File: src/rtl/test_mode_pkg.sv
// Shared encodings and defaults for the test-mode sequencer.
// Optional BIST watchdog is enabled in test_mode_ctrl by defining TMC_BIST_WDOG_EN.
package test_mode_pkg;

   typedef enum logic [1:0] {
      MODE_FUNC  = 2'b00,
      MODE_SCAN  = 2'b01,
      MODE_BIST  = 2'b10,
      MODE_ALIVE = 2'b11
   } mode_e;

   typedef enum logic [1:0] {
      ST_ACTIVE   = 2'b00,
      ST_QUIESCE  = 2'b01,
      ST_GAP      = 2'b10,
      ST_BIST_RUN = 2'b11
   } state_e;

   typedef struct packed {
      logic alive;
      logic bist;
      logic scan;
      logic func;
   } mode_oh_t;

   localparam int DEF_STABLE_CYC  = 4;
   localparam int DEF_GAP_CYC     = 2;
   localparam int DEF_QTO_CYC     = 64;
   localparam int DEF_BIST_TO_CYC = 4096;
   localparam int DEF_CNT_W       = 13;

   function automatic mode_oh_t mode_decode(input mode_e m);
      mode_oh_t oh;
      oh = '0;
      case (m)
         MODE_FUNC:  oh.func  = 1'b1;
         MODE_SCAN:  oh.scan  = 1'b1;
         MODE_BIST:  oh.bist  = 1'b1;
         MODE_ALIVE: oh.alive = 1'b1;
         default:    oh       = '0;
      endcase
      return oh;
   endfunction

endpackage

File: src/rtl/tmc_tst_filter.sv
// TEST pin filter: registers TEST and reports when it has held one value
// for STABLE_CYC consecutive cycles.
module tmc_tst_filter
   import test_mode_pkg::*;
#(
   parameter int STABLE_CYC = DEF_STABLE_CYC
) (
   input  logic       CLK,
   input  logic       RESET,
   input  logic [1:0] TEST,
   output logic [1:0] tst_q,
   output logic       stable
);

   localparam int SW = $clog2(STABLE_CYC + 1);
   localparam logic [SW-1:0] STABLE_MAX = SW'(STABLE_CYC);

   logic [SW-1:0] cnt;

   // Count saturates so stable stays asserted while TEST holds.
   always_ff @(posedge CLK) begin
      if (!RESET) begin
         tst_q <= 2'b00;
         cnt   <= '0;
      end else begin
         tst_q <= TEST;
         if (TEST != tst_q)
            cnt <= '0;
         else if (cnt != STABLE_MAX)
            cnt <= cnt + SW'(1);
      end
   end

   assign stable = (cnt == STABLE_MAX);

endmodule

File: config.mk
export PLATFORM = ihp-sg13g2
export DESIGN_NAME = tmc_tst_filter
export DESIGN_NICKNAME = d
export VERILOG_FILES = /design/src/rtl/test_mode_pkg.sv /design/src/rtl/tmc_tst_filter.sv
export SDC_FILE = /design/constraint.sdc
export NUM_CORES = 1
export LEC_CHECK = 0
export BUFFER_PORTS_ARGS = -buffer_cell sg13g2_buf_2
export CAP_MARGIN = 10
export CORE_AREA = 18 18 81 84
export CTS_CLUSTER_SIZE = 6
export DETAILED_ROUTE_END_ITERATION = 7
export DIE_AREA = 0 0 99 102
export SYNTH_ARGS = -nofsm -noshare
export SYNTH_HDL_FRONTEND = slang
export SYNTH_SLANG_ARGS = --single-unit
File: constraint.sdc
create_clock -name CLK -period 0.8 [get_ports CLK]
set_input_delay 0.12 -clock CLK [delete_from_list [all_inputs] [get_ports CLK]]
set_output_delay 0.12 -clock CLK [all_outputs]
set_load 0.02 [all_outputs]
Word level (Yosys, flattened, before mapping)
Cells that the tools add are included.

Register bits after elaboration: 5.

Bitwise gates (word level): 1. Add/subtract/negate cells: 1. Reductions and logical operators: 1. Equal/unequal tests: 3.

Operators by type and width (count): adder 3 x 1 -> 3 bit (second input constant) (1); equality test 3 bit (second input constant) (1); != test 3 bit (second input constant) (1); != test 2 bit (1); OR reduction 2 bit (1); inverter 1 bit (1).

Logic depth before layout (Yosys ltp)
Gate-level depths: netlist of the first run.

Depth after elaboration: 2. Depth in mapped cells: 3. Gate-level depth less buffers: 3.

Worst setup path before layout of the first run
Ideal clock, no wire load.

Path type: flip-flop to flip-flop. From: register cnt[0]. To: register cnt[0]. Arrival time: 588 ps. Slack: 78 ps. Required time: 666 ps. Stages on the path, launching flop included: 3. Path buffers: 0. Setup time: 134 ps. Clock period less this slack: 722 ps. Cells stage by stage: dfrbpq_1 -> nor3_1 -> nor3_2.

Word-level cells in the longest chain between the ends: 1.

RTL lines: start, declared (line tmc_tst_filter.sv:18) `logic [SW-1:0] cnt;`; start signal, assigned (line tmc_tst_filter.sv:30) `cnt <= cnt + SW'(1);`; adder 3 x 1 -> 3 bit / != test 3 bit (equally long branches) (line tmc_tst_filter.sv:30, tmc_tst_filter.sv:29).

Parallel ways exist; a longest one is shown, timed or not. A chain may end at the register's enable or synchronous reset.

Worst setup path in the final report of the first run
From: register cnt[0]. To: output port stable.

Word-level cells in the longest chain between the ends: 1.

RTL lines: equality test 3 bit (line tmc_tst_filter.sv:34) `assign stable = (cnt == STABLE_MAX);`; end, declared (line tmc_tst_filter.sv:12) `output logic stable`.

No other way between the ends.

==> impl_metrics.toml, run 1 <==
[outcome]
status = "finished, final reports clean"

[sta]
holdWs_ns = 0.135
fmax_mhz = 1320
worst_pin_slew_ns = 0.150
rsz0062_at_grt = "false"
min_period_over_period_pct = 94.4
skew_ns = 0.000437
setup_viol = 0
final_max_slew_viol_count = 0
timing.final.ws_setup_ns = 0.0445
tns_ns = 0
drv_fanout = 0
hold_viol_final = 0
relSlewSlack_pct = 94.0
fin_crit_ns = 0.755

[critical_path]
r2r-end = "cnt[0]"
cp_max_fo = 4
crit_required_ns = 0.68
crit_type = "reg -> out"
slowest_stage = "dfrbpq_1"
critPathLaunch = "cnt[0]"
timing.rr.start = "tst_q[1]"
path_cells = "nor3_2 -> buf_2"
startpoint_type = "flop"
reg2reg_depth = 3
critPathArrivalTime_ns = 0.64
r2r_slack_ns = 0.13
crit_path_end_kind = "output port"
max_stage_delay_ns = 0.22

[cells_and_area]
drive_above_1_share_pct = 33.3
final_area_um2 = 513
nFillCells = 309
n_antenna_cell = 0
regArea_um2 = 245
nNetsFinal = 38
multi_input_area_um2 = 140
area_delta_synth_final_pct = 31.6

[place]
portBuffers = 6
placed_area_um2 = 474
gp_congestion = 0.490
place_worst_setup_slack_ns = 0.126

[synthesis]
synth_most_common_cell = "dfrbpq_1"
ys.flop_type = "dfrbpq_1"
synth_common_cells = "dfrbpq_1, xnor2_1, and2_1, nor2_1"
yosys_warnings = 1
netlist_area_um2 = 390
synth_area_leaders = "dfrbpq_1, xnor2_1, and2_1"
synth-seq-cells = 5
yosysTopAreaCellShare_pct = 62.8
yosysTopAreaCell = "dfrbpq_1"
syn_inst = 19
synthDistinctLibCells = 10
seq_area_frac_synth_pct = 62.8
syn_area_per_cell_um2 = 20.5

[job]
max_cap_violations = 0

[cts]
ctsResizeCount = 1
cts.sinks = 5
numCtsBuffers = 3
hold_buffers = 0
clkLatencyLatePin_ns = 0.14
h-tree-depth = 1
cts_tree = "built"
postCtsSetupRepairBufs = 0
max-clock-path-buffers = 2
cts_root_buf = "buf_2"
path_clk_slew_ns = 0.04

[route]
wl_metal3_um = 393
drc_errors = 0
drtAntennaViolNets = 0
drt_iter0_drc = 14
route.metal4.wl_um = 0
vias_per_cell = 4.48
wl_um = 654
drtPass1Iterations = 2
routedWlPerCell_um = 19.8
via_count = 148
wl_metal2_um = 260

[die]
n_tap_cell = 0
die_h_um = 102
die_w_um = 99
core_um2 = 4010
num_rows = 17
initial_core_util_pct = 9.73
die_area_um2 = 10100
io_pins = 7

[power]
p_leak_nw = 217
irDropWorstVdd_v = 0.00310
power.density_nw_per_um2 = 1020
p_total_uw = 525

[hold_path]
min_to = "tst_q[0]"
hold_start = "TEST[0]"
min_path_cells = 2
hold_path_class = "in -> reg"

[global_route]
gr-total-overflow = 0
track_usage_pct = 1.14
grt_pass1_vias = 159
grt_pass1_wl_um = 972
grt_max_degree = 5
antenna_found_initial = 0
power by group:
group | internal [mW] | switching, mW
sequential | 0.348 | 0.00539
combinational | 0.0139 | 0.0144
clock | 0.0773 | 0.0654
registers in the layout, summed over array words and instances, names as in the netlist:
signal,count
tst_q,2
cnt,3
cell type report:
| type | count | area share [%] |
|---|---|---|
| flip-flops and latches | 5 | 47.7 |
| tie cells | 5 | 7.07 |
| inverters | 1 | 1.06 |
| repair buffers | 6 | 10.6 |
| clock inverters | 1 | 1.06 |
| multi-input cells | 12 | 27.2 |
| clock buffers | 3 | 5.30 |
metrics by stage:
stage                     util (%)  std cells
after global routing          12.8         33
final                         12.8         33
after floorplan                  -         23
after global placement        11.8         29
after detailed placement      11.8         29
after CTS                     12.8         33
metal layers:
layer | global-route usage [%] | vias to the layer above | part of all wire, %
Metal5 | 0 | - | 0
Metal1 | - | 86 | -
Metal2 | 1.88 | 62 | 40
Metal3 | 2.56 | 0 | 60
Metal4 | 0 | 0 | 0
cell usage in the layout, fill, tap and decap left out:
cell and instances:
nor3_2 2, and2_1 2, nand3_1 1, dfrbpq_1 5, nand2_1 1, nor2_1 2
inv_1 2, tiehi 5, xnor2_1 4, buf_2 9
worst max path at each step:
stage	depth (start not counted)	slack, ns	to
2_1_floorplan	2	0.08	cnt[0]
3_3_place_gp	3	0.09	cnt[0]
3_5_place_dp	3	0.13	cnt[0]
4_1_cts	2	0.03	stable
5_1_grt	2	0.005	stable
6_report	2	0.04	stable
worst max-delay path, delay by kind of cell (launching register included):
kind	cells	cell delay, ns
AND/OR/NAND/NOR	1	0.14
flip-flops	1	0.22
buffers and inverters	1	0.13
cells by family (layout without fill, tap and decap cells):
logic type    after synthesis  count (layout)  share of synthesized area, %
buf+inv                     1              11                          1.40
xor+xnor                    4               4                          14.9
other cells                 1               5                          1.86
flops                       5               5                          62.8
simple gates                8               8                          19.1
Note: power is estimated with default switching activity, not from simulation.
==> inputs of run 2 (changes only) <==
--- a/config.mk
+++ b/config.mk
@@ -7,10 +7,10 @@
 export LEC_CHECK = 0
 export BUFFER_PORTS_ARGS = -buffer_cell sg13g2_buf_2
 export CAP_MARGIN = 10
-export CORE_AREA = 18 18 81 84
+export CORE_AREA = 30 30 93 96
 export CTS_CLUSTER_SIZE = 6
 export DETAILED_ROUTE_END_ITERATION = 7
-export DIE_AREA = 0 0 99 102
+export DIE_AREA = 0 0 123 126
 export SYNTH_ARGS = -nofsm -noshare
 export SYNTH_HDL_FRONTEND = slang
 export SYNTH_SLANG_ARGS = --single-unit
==> run 2 against run 1 <==
Final cell count increased by 3.0%; non-clock buffer count increased by 1; first-iteration DRC count decreased by 86%; worst hold slack got worse by 0.0028 ns; combinational power increased by 14%; critical path depth unchanged; flip-flop and latch count unchanged; clock power about the same; critical path type unchanged; largest cell class unchanged.
==> impl_metrics.toml, run 2 (synthesis results as in run 1) <==
[cts]
cts_root_buf = "buf_2"
clkLatencyLatePin_ns = 0.14
numCtsBuffers = 3
path_clk_slew_ns = 0.04
hold_buffers = 0
cts.sinks = 5
h-tree-depth = 1
max-clock-path-buffers = 2
cts_tree = "built"

[sta]
skew_ns = 0.0000983
min_period_over_period_pct = 93.0
rsz0062_at_grt = "false"
final_max_slew_viol_count = 0
holdWs_ns = 0.132
fmax_mhz = 1340
drv_fanout = 0
hold_viol_final = 0
relSlewSlack_pct = 95.9
tns_ns = 0
worst_pin_slew_ns = 0.102
setup_viol = 0
fin_crit_ns = 0.744

[die]
initial_core_util_pct = 9.73
die_area_um2 = 15500
die_w_um = 123
core_um2 = 4010
die_h_um = 126
n_tap_cell = 0
num_rows = 17
io_pins = 7

[job]
max_cap_violations = 0

[cells_and_area]
reg_top3 = "cnt x3, tst_q x2"
area_delta_synth_final_pct = 35.3
most-common-layout-cells = "buf_2, dfrbpq_1, tiehi, xnor2_1"
drive_above_1_share_pct = 35.3
nNetsFinal = 39
n_antenna_cell = 0
nFillCells = 301
final_common_cell = "buf_2"
largest_reg_flops = 3
top_register = "cnt"

[route]
via_count = 158
drc_errors = 0
wl_um = 743
drtAntennaViolNets = 0
vias_per_cell = 4.65
drt_iter0_drc = 2
drtPass1Iterations = 2
routedWlPerCell_um = 21.9

[global_route]
gr-total-overflow = 0
antenna_found_initial = 0
grt_pass1_wl_mm = 1.13
grt_max_degree = 5
grt_pass1_vias = 189
track_usage_pct = 0.838

[power]
p_leak_nw = 219
power_frac_comb_pct = 6.1
p_int_uw = 442
p_sw_share_pct = 16.7
power.density_nw_per_um2 = 1000
p_clk_share_pct = 27.4
irDropWorstVdd_v = 0.00176
p_seq_share_pct = 66.5
p_sw_uw = 88.5

[critical_path]
crit_path_end_kind = "output port"
r2r_slack_ns = 0.12
path_delay_family = "flip-flops"
path_cells = "nor3_2 -> buf_2"
cp_max_fo = 4
r2r-end = "cnt[0]"
timing.rr.start = "tst_q[1]"
critPathBufInv = 1
reg2reg_depth = 4
critPathArrivalTime_ns = 0.62
crit_required_ns = 0.68
max_stage_delay_ns = 0.22
slowest_stage = "dfrbpq_1"
critPathLaunch = "cnt[0]"
startpoint_type = "flop"
crit_type = "reg -> out"

[place]
gp_congestion = 0.514
portBuffers = 6

[hold_path]
hold_start = "TEST[0]"
min_path_cells = 2
hold_path_class = "in -> reg"
min_to = "tst_q[0]"

[outcome]
status = "finished, final reports clean"
## run 2: cell count changes in the layout (fill, tap and decap cells not counted)
cell and delta:
buf_4 +1
## run 2: power groups by stage
stage | Sequential (mW) | Clock [mW] | Combinational [mW]
finish | 0.353 | 0.145 | 0.0324
global route | 0.354 | 0.163 | 0.0370
CTS | 0.353 | 0.151 | 0.0298
detailed placement | 0.357 | 0 | 0.0296
global placement | 0.356 | 0 | 0.0287
floorplan | 0.359 | 0 | 0.0135
## run 2: final cells by class
type | count | area, um^2 | area share (%)
Multi-Input combinational cell | 12 | 140 | 26.5
Clock buffer | 3 | 27.2 | 5.15
Tie cell | 5 | 36.3 | 6.87
Sequential cell | 5 | 245 | 46.4
Timing Repair Buffer | 7 | 68.9 | 13.1
Inverter | 1 | 5.44 | 1.03
Clock inverter | 1 | 5.44 | 1.03
## run 2: metal layers
layer | global-route usage, % | wire, um
Metal5 | 0 | 0
Metal4 | 0 | 0
Metal3 | 2.21 | 520
Metal2 | 0.956 | 222
## run 2: worst max-delay path by stage
stage               depth (start not counted)      to  slack, ns
floorplan                                   2  cnt[0]       0.08
global placement                            3  cnt[0]        0.1
detailed placement                          3  cnt[0]       0.08
CTS                                         2  stable       0.04
global route                                2  stable      0.003
finish                                      2  stable       0.06
## run 2: through the flow
stage	worst slack, ns	util, %	instance area [um^2]	total power [mW]	instances
3_5_place_dp	0.0783	11.8	474	0.386	29
2_1_floorplan	0.0779	-	419	0.372	23
5_1_grt	0.00271	13.2	528	0.554	34
4_1_cts	0.0426	12.8	513	0.533	33
3_3_place_gp	0.0962	11.8	474	0.385	29
6_report	0.0561	13.2	528	0.531	34
## run 2: timing repair
action | in CTS | in global routing
pin swaps | 0 | 1
gates resized for setup | 1 | 0
endpoints found under the setup margin | 1 | 1
setup buffers | 0 | 1
gates cloned | 0 | 0
==> inputs of run 3 (changes only) <==
--- a/config.mk
+++ b/config.mk
@@ -8,6 +8,7 @@
 export BUFFER_PORTS_ARGS = -buffer_cell sg13g2_buf_2
 export CAP_MARGIN = 10
 export CORE_AREA = 30 30 93 96
+export CTS_BUF_LIST = sg13g2_buf_8
 export CTS_CLUSTER_SIZE = 6
 export DETAILED_ROUTE_END_ITERATION = 7
 export DIE_AREA = 0 0 123 126
==> run 3 against run 2 <==
Register-to-register slack about the same; total power up 42%; clock power rose to 2.5 times the previous value; final cell count unchanged; highest routed layer unchanged; non-clock buffer count unchanged; fmax up 4.8%; routed wire length down 0.94%; utilization up 1.1 points; clock skew about the same; sequential share of layout area down 3.5 points; first-iteration DRC count down 50%.
==> impl_metrics.toml, run 3 (synthesis results as in run 1) <==
[cts]
cts_root_buf = "buf_8"
max-clock-path-buffers = 2
path_clk_slew_ns = 0.02
cts_tree = "built"
h-tree-depth = 1
clkLatencyLatePin_ns = 0.12
numCtsBuffers = 3
cts.sinks = 5

[global_route]
gr-total-overflow = 0
grt_max_degree = 5
grt_pass1_wl_mm = 1.12
grt_pass1_vias = 185
track_usage_pct = 0.831
antenna_found_initial = 0

[route]
vias_per_cell = 4.62
wl_um = 736
drtAntennaViolNets = 0
routedWlPerCell_um = 21.6
drtPass1Iterations = 2
drt_iter0_drc = 1
via_count = 157
drc_errors = 0

[place]
dp_cells = 29
portBuffers = 6
place_worst_setup_slack_ns = 0.0783
gp_congestion = 0.514

[die]
die_w_um = 123
die_area_um2 = 15500
initial_core_util_pct = 9.73
die_h_um = 126
core_um2 = 4010
n_tap_cell = 0
num_rows = 17
io_pins = 7

[sta]
timing.final.ws_setup_ns = 0.0898
worst_pin_slew_ns = 0.102
final_max_slew_viol_count = 0
rsz0062_at_grt = "false"
hold_viol_final = 0
min_period_over_period_pct = 88.8
holdWs_ns = 0.161
skew_ns = 0.000188
relSlewSlack_pct = 95.9
fmax_mhz = 1410
setup_viol = 0
tns_ns = 0
drv_fanout = 0
fin_crit_ns = 0.710

[cells_and_area]
drive_above_1_share_pct = 35.3
stdcell_count = 34
n_antenna_cell = 0
nFillCells = 297
multi_input_area_um2 = 140
reg_top3 = "cnt x3, tst_q x2"
most-common-layout-cells = "buf_2, dfrbpq_1, tiehi, xnor2_1, buf_8"
nNetsFinal = 39
final_common_cell = "buf_2"
area_delta_synth_final_pct = 46.5
largest_reg_flops = 3
regArea_um2 = 245
top_register = "cnt"

[outcome]
status = "finished, final reports clean"

[critical_path]
crit_type = "reg -> out"
crit_required_ns = 0.68
crit_path_end_kind = "output port"
cp_max_fo = 4
critPathArrivalTime_ns = 0.59
startpoint_type = "flop"

[job]
max_cap_violations = 0

[power]
p_leak_nw = 218
irDropWorstVdd_v = 0.00400
power.density_nw_per_um2 = 1320
p_total_uw = 754

[hold_path]
hold_path_class = "in -> reg"
run 3: cell types whose count changed in the layout (fill, tap and decap cells not counted):
cell   change
buf_2      -3
buf_8      +3
run 3: worst paths after layout:
kind	start	end	slack, ns	depth (start not counted)
setup / recovery	cnt[0]	stable	0.09	2
hold / removal	TEST[0]	tst_q[0]	0.16	2
setup reg to reg	tst_q[1]	cnt[0]	0.13	4
hold reg to reg	cnt[0]	cnt[0]	0.32	1
run 3: through the flow:
| stage | utilization, % | instance area [um^2] |
|---|---|---|
| finish | 14.3 | 572 |
| global route | 14.3 | 572 |
| CTS | 13.7 | 550 |
| detailed placement | 11.8 | 474 |
| global placement | 11.8 | 474 |
| floorplan | - | 419 |
run 3: what timing repair did:
item / 4_1_cts / 5_1_grt
gates resized for setup: 0 / 1
hold buffers: 0 / 0
setup buffers: 0 / 1
setup endpoints to repair: 0 / 2
run 3: report_power, final:
| group | total, mW | switching (mW) | internal, mW |
|---|---|---|---|
| Combinational | 0.0325 | 0.0158 | 0.0167 |
| Clock | 0.367 | 0.0886 | 0.278 |
| Sequential | 0.354 | 0.00509 | 0.349 |
run 3: worst max-delay path, stage by stage (launching register included):
cell      delay [ns]
dfrbpq_1        0.21
nor3_2          0.13
buf_2           0.13
run 3: final cells by class:
class | instances | share of cell area (%)
clock inverter | 1 | 0.952
sequential | 5 | 42.9
inverter | 1 | 0.952
timing repair buffer | 7 | 12.1
multi-input combinational | 12 | 24.4
tie | 5 | 6.35
clock buffer | 3 | 12.4
run 3: layer usage:
metal,vias up,wire length (um),GRT usage [%]
Metal1,88,-,-
Metal2,69,219,0.956
Metal3,0,517,2.18
Metal4,0,0,0
Metal5,-,0,0
